==> src/rtl/uart_loader_pkg.sv <==
// Shared types for the UART instruction-memory boot loader.
// Optional checksum trailer is enabled by UART_IMEM_LOADER_CHECKSUM_EN.
package uart_loader_pkg;

   typedef enum logic [2:0] {
      SYNC,
      LEN_LO,
      LEN_HI,
      DATA,
      CHECK,
      DONE,
      ERROR
   } loader_state_t;

   typedef enum logic [2:0] {
      RX_IDLE,
      RX_START,
      RX_DATA,
      RX_STOP,
      RX_WAIT
   } rx_state_t;

   localparam logic [7:0] SYNC_BYTE = 8'hA5;

   // Little-endian byte placement into a 32-bit instruction word.
   function automatic logic [31:0] put_lane(input logic [31:0] word,
                                            input logic [1:0]  lane,
                                            input logic [7:0]  data);
      logic [31:0] res;
      res = word;
      res[lane*8 +: 8] = data;
      return res;
   endfunction

endpackage

==> src/rtl/uart_rx.sv <==
// 8N1 UART receiver with a 2-flop synchronizer, mid-bit sampling and
// start-glitch rejection; emits one-cycle byte_valid / frame_err pulses.
module uart_rx
   import uart_loader_pkg::*;
#(
   parameter int CLKS_PER_BIT = 868
) (
   input  logic       clk,
   input  logic       rst,
   input  logic       rx,
   output logic       byte_valid,
   output logic [7:0] byte_data,
   output logic       frame_err
);

   localparam int            CW   = $clog2(CLKS_PER_BIT);
   localparam logic [CW-1:0] FULL = CW'(CLKS_PER_BIT - 1);
   localparam logic [CW-1:0] HALF = CW'(CLKS_PER_BIT / 2 - 1);

   logic          rx_q1;
   logic          rx_s;
   logic          rx_d;
   rx_state_t     st;
   logic [CW-1:0] cnt;
   logic [2:0]    bit_idx;
   logic [7:0]    shreg;

   always_ff @(posedge clk) begin
      if (!rst) begin
         rx_q1      <= 1'b1;
         rx_s       <= 1'b1;
         rx_d       <= 1'b1;
         st         <= RX_IDLE;
         cnt        <= '0;
         bit_idx    <= '0;
         shreg      <= '0;
         byte_valid <= 1'b0;
         byte_data  <= '0;
         frame_err  <= 1'b0;
      end else begin
         rx_q1      <= rx;
         rx_s       <= rx_q1;
         rx_d       <= rx_s;
         byte_valid <= 1'b0;
         frame_err  <= 1'b0;
         case (st)
            RX_IDLE: begin
               if (rx_d && !rx_s) begin
                  cnt <= '0;
                  st  <= RX_START;
               end
            end
            RX_START: begin
               // Line back high at mid start bit means it was only a glitch.
               if (cnt == HALF) begin
                  cnt     <= '0;
                  bit_idx <= '0;
                  st      <= rx_s ? RX_IDLE : RX_DATA;
               end else begin
                  cnt <= cnt + 1'b1;
               end
            end
            RX_DATA: begin
               if (cnt == FULL) begin
                  cnt     <= '0;
                  shreg   <= {rx_s, shreg[7:1]};
                  bit_idx <= bit_idx + 3'd1;
                  if (bit_idx == 3'd7) st <= RX_STOP;
               end else begin
                  cnt <= cnt + 1'b1;
               end
            end
            RX_STOP: begin
               if (cnt == FULL) begin
                  cnt <= '0;
                  if (rx_s) begin
                     byte_valid <= 1'b1;
                     byte_data  <= shreg;
                     st         <= RX_IDLE;
                  end else begin
                     frame_err <= 1'b1;
                     st        <= RX_WAIT;
                  end
               end else begin
                  cnt <= cnt + 1'b1;
               end
            end
            RX_WAIT: begin
               // A held-low line must not be mistaken for a new start bit.
               if (rx_s) st <= RX_IDLE;
            end
            default: st <= RX_IDLE;
         endcase
      end
   end

endmodule

==> src/rtl/uart_imem_loader.sv <==
// Boot loader: receives A5 / len_lo / len_hi / N LE words over UART, writes imem,
// holds core_rst until done. UART_IMEM_LOADER_CHECKSUM_EN adds a sum-mod-256 trailer.
module uart_imem_loader
   import uart_loader_pkg::*;
#(
   parameter int CLKS_PER_BIT = 868,
   parameter int IMEM_WORDS   = 1024,
   parameter int ADDR_W       = $clog2(IMEM_WORDS)
) (
   input  logic              clk,
   input  logic              rst,
   input  logic              rx,
   output logic              imem_we,
   output logic [ADDR_W-1:0] imem_addr,
   output logic [31:0]       imem_wdata,
   output logic              core_rst,
   output logic              load_done,
   output logic              load_err,
   output logic              frame_err
);

   localparam int          CW    = ADDR_W + 1;
   localparam logic [16:0] MAX_N = 17'(IMEM_WORDS);

   logic          byte_valid;
   logic [7:0]    byte_data;
   loader_state_t state;
   logic [7:0]    len_lo;
   logic [CW-1:0] n_words;
   logic [CW-1:0] wcnt;
   logic [1:0]    byte_idx;
   logic [31:0]   asm_word;
   logic [15:0]   n_full;
   logic [CW-1:0] wcnt_nx;
`ifdef UART_IMEM_LOADER_CHECKSUM_EN
   logic [7:0]    csum;
`endif

   assign n_full  = {byte_data, len_lo};
   assign wcnt_nx = wcnt + 1'b1;

   uart_rx #(.CLKS_PER_BIT(CLKS_PER_BIT)) u_rx (
      .clk       (clk),
      .rst       (rst),
      .rx        (rx),
      .byte_valid(byte_valid),
      .byte_data (byte_data),
      .frame_err (frame_err)
   );

   always_ff @(posedge clk) begin
      if (!rst) begin
         state      <= SYNC;
         len_lo     <= '0;
         n_words    <= '0;
         wcnt       <= '0;
         byte_idx   <= '0;
         asm_word   <= '0;
         imem_we    <= 1'b0;
         imem_addr  <= '0;
         imem_wdata <= '0;
         core_rst   <= 1'b1;
         load_done  <= 1'b0;
         load_err   <= 1'b0;
`ifdef UART_IMEM_LOADER_CHECKSUM_EN
         csum       <= '0;
`endif
      end else begin
         imem_we <= 1'b0;
         case (state)
            SYNC: begin
               if (byte_valid && byte_data == SYNC_BYTE) state <= LEN_LO;
`ifdef UART_IMEM_LOADER_CHECKSUM_EN
               csum <= '0;
`endif
            end
            LEN_LO: begin
               if (byte_valid) begin
                  len_lo <= byte_data;
                  state  <= LEN_HI;
               end
            end
            LEN_HI: begin
               if (byte_valid) begin
                  if ({1'b0, n_full} > MAX_N) begin
                     load_err <= 1'b1;
                     state    <= ERROR;
                  end else if (n_full == 16'd0) begin
`ifdef UART_IMEM_LOADER_CHECKSUM_EN
                     state <= CHECK;
`else
                     core_rst  <= 1'b0;
                     load_done <= 1'b1;
                     state     <= DONE;
`endif
                  end else begin
                     n_words  <= CW'(n_full);
                     wcnt     <= '0;
                     byte_idx <= '0;
                     state    <= DATA;
                  end
               end
            end
            DATA: begin
               if (byte_valid) begin
`ifdef UART_IMEM_LOADER_CHECKSUM_EN
                  csum <= csum + byte_data;
`endif
                  asm_word <= put_lane(asm_word, byte_idx, byte_data);
                  byte_idx <= byte_idx + 2'd1;
                  if (byte_idx == 2'd3) begin
                     imem_we    <= 1'b1;
                     imem_addr  <= wcnt[ADDR_W-1:0];
                     imem_wdata <= put_lane(asm_word, 2'd3, byte_data);
                     wcnt       <= wcnt_nx;
`ifdef UART_IMEM_LOADER_CHECKSUM_EN
                     if (wcnt_nx == n_words) state <= CHECK;
`else
                     if (wcnt_nx == n_words) state <= DONE;
`endif
                  end
               end
            end
`ifdef UART_IMEM_LOADER_CHECKSUM_EN
            CHECK: begin
               if (byte_valid) begin
                  if (byte_data == csum) begin
                     core_rst  <= 1'b0;
                     load_done <= 1'b1;
                     state     <= DONE;
                  end else begin
                     load_err <= 1'b1;
                     state    <= ERROR;
                  end
               end
            end
`endif
            DONE: begin
               core_rst  <= 1'b0;
               load_done <= 1'b1;
               // A fresh sync byte reloads the image with the core held again.
               if (byte_valid && byte_data == SYNC_BYTE) begin
                  core_rst  <= 1'b1;
                  load_done <= 1'b0;
                  state     <= LEN_LO;
`ifdef UART_IMEM_LOADER_CHECKSUM_EN
                  csum      <= '0;
`endif
               end
            end
            ERROR: begin
               core_rst <= 1'b1;
               load_err <= 1'b1;
            end
            default: state <= SYNC;
         endcase
      end
   end

endmodule

==> config.mk <==
export PLATFORM = asap7
export DESIGN_NAME = uart_imem_loader
export DESIGN_NICKNAME = d
export VERILOG_FILES = /design/src/rtl/uart_loader_pkg.sv /design/src/rtl/uart_rx.sv /design/src/rtl/uart_imem_loader.sv
export SDC_FILE = /design/constraint.sdc
export NUM_CORES = 1
export LEC_CHECK = 0
export ABC_CLOCK_PERIOD_IN_PS = 685
export BUFFER_PORTS_ARGS = -buffer_cell BUFx2_ASAP7_75t_R
export CAP_MARGIN = 40
export CORE_UTILIZATION = 37
export CORNER = BC
export DETAILED_ROUTE_END_ITERATION = 10
export HOLD_SLACK_MARGIN = 15.0
export PLACE_DENSITY = 0.67
export SLEW_MARGIN = 25
export SYNTH_ARGS = -nofsm -noshare
export SYNTH_HDL_FRONTEND = slang
export SYNTH_HIERARCHICAL = 1
export SYNTH_MINIMUM_KEEP_SIZE = 0
export SYNTH_SLANG_ARGS = --single-unit
==> constraint.sdc <==
# times in ps, capacitances in fF
create_clock -name clk -period 685 [get_ports clk]
set_clock_uncertainty 5 [all_clocks]
set_input_delay 68.5 -clock clk [delete_from_list [all_inputs] [get_ports clk]]
set_output_delay 68.5 -clock clk [all_outputs]
set_load 0.5 [all_outputs]
==> impl_metrics.csv, run 1 <==
group,metric,value,unit
run_status,status,"finished, final reports clean",
floorplan,dieHeight,18.2,µm
grt,gr-usage-m3,11.3,%
clock_network,clkLatencyLatePin,66,ps
finish,layout_common_cells,"DFFHQNx1, INVx1, NAND2x1",
clock_network,cts.sinks,142,
timing,period_minus_slack,280,ps
route,route.detailed.drc,0,
clock_network,htree_levels,4,
timing,timing.final.setup_violations,0,
worst_setup_path,crit_fanout,26,
finish,final_core_util,41.5,%
synthesis,synth_top_area_share,42.6,%
grt,grt_pass1_wl,2680,µm
route,via_per_inst,7.01,
timing,rsz0062_at_grt,"false",
synthesis,avgSynthCellArea,0.129,µm²
timing,max_freq,3570,MHz
route,wire_per_inst,1.86,µm
worst_setup_path,critical_path.startpoint,"state[0]",
synthesis,yosys_warnings,33,
worst_setup_path,crit_path_frequent_cell,"NAND2x1",
hold_path,hold_class,"flop to flop",
grt,grt_overflow_total,0,
worst_setup_path,path_cells,"INVx1, AND3x1, NAND2x1, NOR2x1, BUFx3, NAND2x1, OA211x2",
finish,final-seq-area,41.4,µm²
timing,slew_headroom,64.2,%
floorplan,start_util,37.8,%
floorplan,die_area,331,µm²
grt,top_usage_layer,"M2",
pwr,cellLeakagePower,73.1,nW
pwr,powerDensity,6850,nW/µm²
clock_network,cts_inserted_buffers,17,
placement,place.gp.congestion,0.525,
grt,grt_max_degree,64,
clock_network,cts_resized,0,
worst_setup_path,worstSetupEndpointType,"flop",
route,routed_wl,1680,µm
route,wl_m4,125,µm
worst_setup_path,critical_path_class,"flop to flop",
grt,grt_pass1_vias,5546,
grt,track_usage,6.25,%
timing,hold_viol,0,
finish,drive_above_1_share,33.2,%
run,maxCapViolCount,0,
finish,layout_commonest_cell,"DFFHQNx1",
placement,dp_hpwl,1120,µm
route,drt_iter0_markers,240,
synthesis,yosysTopAreaCell,"DFFHQNx1",
worst_setup_path,critPathArrivalTime,328,ps
synthesis,postSynthCellCount,753,
timing,setup_tns,0,ps
pwr,power,0.731,mW
synthesis,syn_area,97.2,µm²
route,postRouteAntennaNets,0,
clock_network,cts_tree,"done",
floorplan,die_x,18.2,µm
synthesis,synth_cell_types,38,
floorplan,io_pins,50,
clock_network,cts_root_buf,"BUFx4",
floorplan,num_rows,59,
finish,fillers,1221,
timing,tightest_slew,115,ps
hold_path,worstHoldStart,"u_rx/rx_q1",
grt,grt.m4_usage,2.24,%
clock_network,cts.path.max_buffers,2,
synthesis,synth_area_leaders,"DFFHQNx1, OA211x2, NAND2x1",
worst_setup_path,cp-start-kind,"flop",
clock_network,clk_pin_slew,13,ps
synthesis,ys_seq_area_share,42.6,%
worst_setup_path,worstPathRequired,733,ps
finish,area_growth,9.71,%
finish,post_layout_nonfiller_instances,900,
finish,antenna_cells,0,
worst_setup_path,r2r_start,"state[0]",
route,m3WireLength,771,µm
route,dr.pass1.iters,4,
worst_setup_path,slowest_delay,60,ps
floorplan,core_area,257,µm²
timing,min_period_over_period,40.9,%
worst_setup_path,slowest_stage,"DFFHQNx1",
pwr,ir_worst_vdd,4850,µV
route,wl_m2,744,µm
synthesis,synth_seq_cells,142,
synthesis,syn-num-nets,756,
grt,grt_use_m2,15.4,%
route,num_vias,6308,
finish,nets,772,
placement,place_inst,867,
finish,multi_input_area,45.6,µm²
placement,io_buffers,49,
timing,maxSlewViolCount,0,
[where the power goes]
| group | internal (mW) | switching (mW) | total (mW) |
|---|---|---|---|
| Clock | 0.244 | 0.136 | 0.380 |
| Sequential | 0.317 | 0.00430 | 0.321 |
| Combinational | 0.0132 | 0.0162 | 0.0294 |
| Total | 0.574 | 0.156 | 0.731 |
[synthesized netlist by cell type]
master    instances
AND4x1           10
XNOR2x1           1
BUFx3             8
BUFx2            44
AOI211x1          2
NOR3x1            1
INVx1           119
OR3x2             1
OAI22x1           2
AND2x2           13
AO21x1           20
OA211x2         111
AND3x1           16
AO31x2            1
AO32x1            8
AO221x1           2
OA31x2            4
XOR2x2            4
OA33x2            1
INVx3             1
OR4x1             7
NAND3x1           1
NOR2x1           14
OR5x1            10
OR2x2            11
OR3x1            31
AOI21x1           4
AO21x2            2
BUFx12f           1
OA21x2            8
DFFHQNx1        142
XNOR2x2          16
AOI221x1          2
BUFx6f            5
NAND2x1         118
OAI21x1           6
AO22x1            2
AND5x1            4
[kinds of logic after synthesis]
kind of cell | Yosys count | synth area share [%]
flip-flops | 142 | 42.6
AND/OR/NAND/NOR | 237 | 22.2
AO/OA/AOI/OAI | 175 | 21.3
buffers and inverters | 178 | 10.5
XOR/XNOR | 21 | 3.48
[area by class of cell]
class / instances / share of cell area, %
clock buffers: 24 / 5.31
clock inverters: 8 / 0.643
inverters: 120 / 4.95
multi-input cells: 433 / 42.8
flip-flops and latches: 142 / 38.8
well taps: 118 / 3.23
repair buffers: 55 / 4.27
[stage by stage]
step / hold slack (ps) / worst slack, ps / instance area [µm²]
floorplan: 25.4 / 438 / 97.2
global placement: 26.2 / 327 / 99.5
detailed placement: 26.1 / 409 / 100
CTS: 24.3 / 410 / 107
global route: 22.4 / 397 / 107
finish: 26.0 / 405 / 107
[routing by layer]
metal | vias up | part of all wire, %
M4 | 40 | 7.5
M2 | 3431 | 44
M1 | 2573 | -
M6 | 0 | 0
M7 | - | 0
M3 | 264 | 46
M5 | 0 | 2.1
[what timing repair did]
item / CTS / global route
setup buffers: 0 / 0
hold buffers: 1 / 0
hold endpoints to repair: 1 / 0
[critical path, delay by kind of cell, from the launching register on]
| kind | cells | cell delay [ps] |
|---|---|---|
| AO/OA/AOI/OAI | 1 | 21 |
| buffers and inverters | 2 | 60 |
| AND/OR/NAND/NOR | 4 | 117 |
| flip-flops | 1 | 60 |
[final timing paths]
path | endpoint | slack [ps] | depth (start not counted)
setup / recovery | imem_wdata[7] | 405 | 7
hold / removal | u_rx/rx_s | 26 | 1
setup reg to reg | imem_wdata[7] | 405 | 7
hold reg to reg | u_rx/rx_s | 26 | 1
[registers in the layout (all words and copies together) (netlist names), 8 cells and up]
signal and flops:
u_rx/shreg 8, wcnt 11, u_rx/byte_data 8, imem_addr 10
n_words 11, asm_word 24, u_rx/cnt 10, imem_wdata 32
len_lo 8
(Power assumes the default switching activity.)
==> inputs of run 2 (changes only) <==
Settings changed: ABC_CLOCK_PERIOD_IN_PS 685 to 240, PLACE_DENSITY 0.67 to 0.69.
Clock period 685 ps to 240 ps, I/O delays scaled along.
==> run 2 against run 1 <==
Net effect:
- final area increased by 4.7%
- critical endpoint is now state[2]
- via count increased by 4.8%
- first-iteration DRC count up 11%
- register-to-register slack got worse by 400 ps
- wire length grew 4.8%
==> impl_metrics.csv, run 2 (synthesized netlist as in run 1, its figures left out) <==
group,metric,value,unit
pwr,power,2.24,mW
route,drt_iter0_markers,267,
worst_setup_path,slowest_stage,"OR5x2",
clock_network,cts_inserted_buffers,17,
finish,regMostFlops,"imem_wdata",
worst_setup_path,crit_buf_inv,0,
route,postRouteAntennaNets,0,
clock_network,clkLatencyLatePin,65,ps
grt,grt_overflow_total,0,
clock_network,cts.path.max_buffers,2,
worst_setup_path,path_cells,"OR5x2, OR3x1, XNOR2x2, AND4x1, AND4x1, OA21x2, OA211x2",
floorplan,io_pins,50,
route,dr.pass1.iters,4,
route,routed_wl,1760,µm
finish,antenna_cells,0,
pwr,powerDensity,20000,nW/µm²
worst_setup_path,worstPathRequired,287,ps
clock_network,cts_tree,"done",
worst_setup_path,critPathArrivalTime,282,ps
grt,grt_pass1_vias,5900,
placement,place_area,104,µm²
floorplan,die_x,18.2,µm
grt,grt_pass1_wl,2810,µm
finish,post_layout_nonfiller_instances,950,
timing,min_period_over_period,98.0,%
finish,drive_above_1_share,37.5,%
pwr,ir_worst_vdd,10500,µV
worst_setup_path,crit_fanout,7,
route,route.detailed.drc,0,
worst_setup_path,crit_path_frequent_cell,"AND4x1",
finish,top_regs,"imem_wdata: 32 flops, asm_word: 24 flops",
finish,area_growth,14.9,%
floorplan,core_area,257,µm²
hold_path,hold_class,"input pin to flop",
finish,largest_reg_flops,32,
clock_network,cts.sinks,142,
timing,tightest_slew,149,ps
clock_network,cts_root_buf,"BUFx4",
placement,place.gp.congestion,0.548,
timing,setup_tns,0,ps
timing,period_minus_slack,235,ps
timing,hold_viol,0,
pwr,cellLeakagePower,80.1,nW
timing,fin_ws,4.74,ps
finish,nets,822,
route,num_vias,6610,
finish,layout_commonest_cell,"DFFHQNx1",
floorplan,die_area,331,µm²
worst_setup_path,critical_path_class,"flop to flop",
run_status,status,"finished, final reports clean",
timing,max_freq,4250,MHz
run,maxCapViolCount,0,
floorplan,start_util,37.8,%
timing,slew_headroom,53.6,%
placement,dp_slack,1.98,ps
clock_network,clk_pin_slew,15,ps
finish,fillers,1238,
finish,final_core_util,43.4,%
grt,track_usage,6.56,%
worst_setup_path,worstSetupEndpointType,"flop",
worst_setup_path,slowest_delay,50,ps
placement,place_inst,909,
route,via_per_inst,6.96,
timing,rsz0062_at_grt,"false",
timing,maxSlewViolCount,0,
placement,io_buffers,49,
grt,grt_max_degree,96,
timing,whs,15.4,ps
clock_network,htree_levels,4,
worst_setup_path,critPathTopFamily,"simple AND/OR/NAND/NOR gates",
floorplan,dieHeight,18.2,µm
finish,layout_common_cells,"DFFHQNx1, INVx1, NAND2x1",
placement,dp_hpwl,1200,µm
worst_setup_path,cp-start-kind,"flop",
floorplan,num_rows,59,
timing,timing.final.setup_violations,0,
route,wire_per_inst,1.85,µm
finish,design_area,112,µm²
-- run 2: cell types whose count changed in the layout (fill, tap and decap cells not counted) --
cell / delta
BUFx10: -2
BUFx12: -1
BUFx16f: -1
BUFx2: +10
BUFx24: +3
BUFx3: +41
BUFx6f: +4
INVx3: -4
INVx5: -2
INVx6: +2
NAND2x1: -1
NAND2x2: +1
OR5x1: -1
OR5x2: +1
-- run 2: what timing repair did --
action | CTS | global route
hold buffers | 9 | 0
gates resized for setup | 0 | 1
setup buffers | 0 | 0
endpoints found under the setup margin | 0 | 1
hold endpoints to repair | 21 | 0
-- run 2: worst paths after layout --
path         depth (start not counted)  slack (ps)      from         to
max                                  7           5   wcnt[4]   state[2]
min                                  5          15       rst  u_rx/rx_d
max reg2reg                          7           5   wcnt[4]   state[2]
min reg2reg                          1          32  load_err   load_err
-- run 2: power breakdown --
part / total [mW] / internal (mW) / switching (mW) / leakage [nW]
clock network: 1.23 / 0.838 / 0.389 / 7.10
logic: 0.0995 / 0.0453 / 0.0541 / 49.7
registers: 0.911 / 0.904 / 0.00708 / 23.3
total: 2.24 / 1.79 / 0.450 / 80.1
-- run 2: tightest hold or removal path: stages --
cell and delay, ps:
BUFx2 10, BUFx2 11, BUFx2 18, BUFx2 22, NAND2x1 12
-- run 2: cell type report --
cell class                      count  area, µm²  area share [%]
Clock buffer                       28       6.88            6.16
Sequential cell                   142       41.4            37.1
Timing Repair Buffer              105       8.57            7.68
Tap cell                          118       3.44            3.08
Multi-Input combinational cell    433       45.7            40.9
Clock inverter                      4      0.423           0.379
Inverter                          120       5.28            4.73
-- run 2: layer usage --
layer	up-vias	routed length [µm]	track usage [%]
M7	-	0	0
M6	0	0	0
M5	0	37	1.78
M4	36	126	2.32
M3	269	831	12.3
M2	3632	762	15.9
M1	2673	-	-
==> inputs of run 3 (changes only) <==
Settings changed: BUFFER_PORTS_ARGS -buffer_cell BUFx2_ASAP7_75t_R to -buffer_cell BUFx3_ASAP7_75t_R.
==> run 3 against run 2 <==
Net effect:
- non-clock buffer count rose by 2
- flip-flop and latch count is the same
- die area stayed put
- wire length shrank 1.8%
- final area is 1.2% lower
- via count down 2.0%
- fmax about the same
- largest cell class unchanged
- largest power group is now sequential cells
==> impl_metrics.csv, run 3 (synthesized netlist as in run 1, its figures left out) <==
group,metric,value,unit
timing,whs,26.9,ps
placement,dp_hpwl,1170,µm
placement,place.gp.congestion,0.543,
route,dr.pass1.iters,4,
worst_setup_path,critPathCapture,"state[2]",
grt,grt_pass1_wl,2810,µm
route,drt_iter0_markers,230,
grt,grt.m4_usage,2.39,%
timing,hold_viol,0,
floorplan,die_area,331,µm²
clock_network,cts.sinks,142,
hold_path,hold_class,"input pin to flop",
pwr,powerDensity,17400,nW/µm²
floorplan,core_area,257,µm²
finish,layout_common_cells,"DFFHQNx1, INVx1, NAND2x1",
grt,track_usage,6.46,%
run_status,status,"finished, final reports clean",
clock_network,cts_tree,"done",
finish,antenna_cells,0,
worst_setup_path,reg2regPathDepth,7,
grt,top_usage_layer,"M2",
clock_network,htree_levels,4,
grt,grt_use_m2,16.0,%
clock_network,cts_inserted_buffers,17,
finish,fillers,1224,
worst_setup_path,critical_path.startpoint,"wcnt[3]",
clock_network,clk_pin_slew,12,ps
finish,layout_commonest_cell,"DFFHQNx1",
run,maxCapViolCount,0,
worst_setup_path,timing.rr.end,"state[2]",
floorplan,io_pins,50,
finish,top_regs,"imem_wdata: 32 flops, asm_word: 24 flops",
timing,timing.final.setup_violations,0,
worst_setup_path,crit_fanout,7,
floorplan,dieHeight,18.2,µm
pwr,power,1.92,mW
grt,grt_max_degree,115,
worst_setup_path,r2r_slack,5,ps
timing,setup_tns,0,ps
route,routed_wl,1730,µm
worst_setup_path,critical_path_class,"flop to flop",
timing,period_minus_slack,235,ps
grt,grt_overflow_total,0,
floorplan,start_util,37.8,%
placement,place_inst,908,
worst_setup_path,worstSetupEndpointType,"flop",
finish,drive_above_1_share,37.6,%
clock_network,cts.path.max_buffers,2,
worst_setup_path,cp-start-kind,"flop",
grt,grt_pass1_vias,5902,
timing,min_period_over_period,98.1,%
finish,nets,824,
grt,gr-usage-m3,11.8,%
worst_setup_path,r2r_start,"wcnt[3]",
pwr,cellLeakagePower,79.6,nW
timing,maxSlewViolCount,0,
finish,final_core_util,42.9,%
finish,area_growth,13.5,%
floorplan,num_rows,59,
clock_network,cts_root_buf,"BUFx4",
route,num_vias,6479,
finish,regMostFlops,"imem_wdata",
floorplan,die_x,18.2,µm
timing,tightest_slew,206,ps
finish,post_layout_nonfiller_instances,951,
route,via_per_inst,6.81,
worst_setup_path,worstPathRequired,287,ps
route,postRouteAntennaNets,0,
pwr,ir_worst_vdd,7450,µV
timing,max_freq,4250,MHz
route,route.detailed.drc,0,
worst_setup_path,critPathArrivalTime,283,ps
timing,slew_headroom,35.7,%
route,wire_per_inst,1.81,µm
finish,largest_reg_flops,32,
clock_network,clkLatencyLatePin,63,ps
hold_path,worstHoldStart,"rst",
placement,io_buffers,49,
[run 3: metal layers]
metal  wire length (µm)  share of wire, %
M2                  763                44
M3                  813                47
M4                  117               6.8
M5                   32               1.9
M6                    0                 0
M7                    0                 0
[run 3: layout make-up]
| class | count | area (µm²) | share of cell area, % |
|---|---|---|---|
| Clock inverter | 7 | 0.598 | 0.542 |
| Clock buffer | 24 | 4.56 | 4.14 |
| Timing Repair Buffer | 107 | 9.39 | 8.51 |
| Multi-Input combinational cell | 433 | 45.7 | 41.4 |
| Sequential cell | 142 | 41.4 | 37.5 |
| Inverter | 120 | 5.28 | 4.78 |
| Tap cell | 118 | 3.44 | 3.12 |
[run 3: where the power goes]
group / leakage, nW / internal [mW] / switching, mW
Sequential: 23.3 / 0.905 / 0.00700
Combinational: 51.6 / 0.0460 / 0.0543
Clock: 4.73 / 0.542 / 0.370
[run 3: worst min-delay path by stage]
stage,cells past startpoint,to
2_1_floorplan,1,u_rx/rx_q1
3_3_place_gp,1,u_rx/rx_s
3_5_place_dp,1,u_rx/rx_s
4_1_cts,6,u_rx/rx_d
5_1_grt,6,u_rx/rx_d
6_report,6,u_rx/rx_d
[run 3: through the flow]
stage	setup slack, ps	instance area (µm²)
floorplan	-1.56	97.3
global placement	2.73	104
detailed placement	1.54	104
CTS	3.65	110
global route	-0.226	110
finish	4.67	110
[run 3: critical path, cell delays in order (launching register included)]
cell      delay (ps)
DFFHQNx1          38
OR5x2             49
OR3x1             27
XNOR2x2           22
AND4x1            20
AND4x1            25
OA21x2            19
OA211x2           19
[run 3: timing repair]
item	CTS	global route
setup buffers	0	2
hold buffers	10	0
hold endpoints to repair	24	0
setup endpoints to repair	0	1
gates resized for setup	0	1
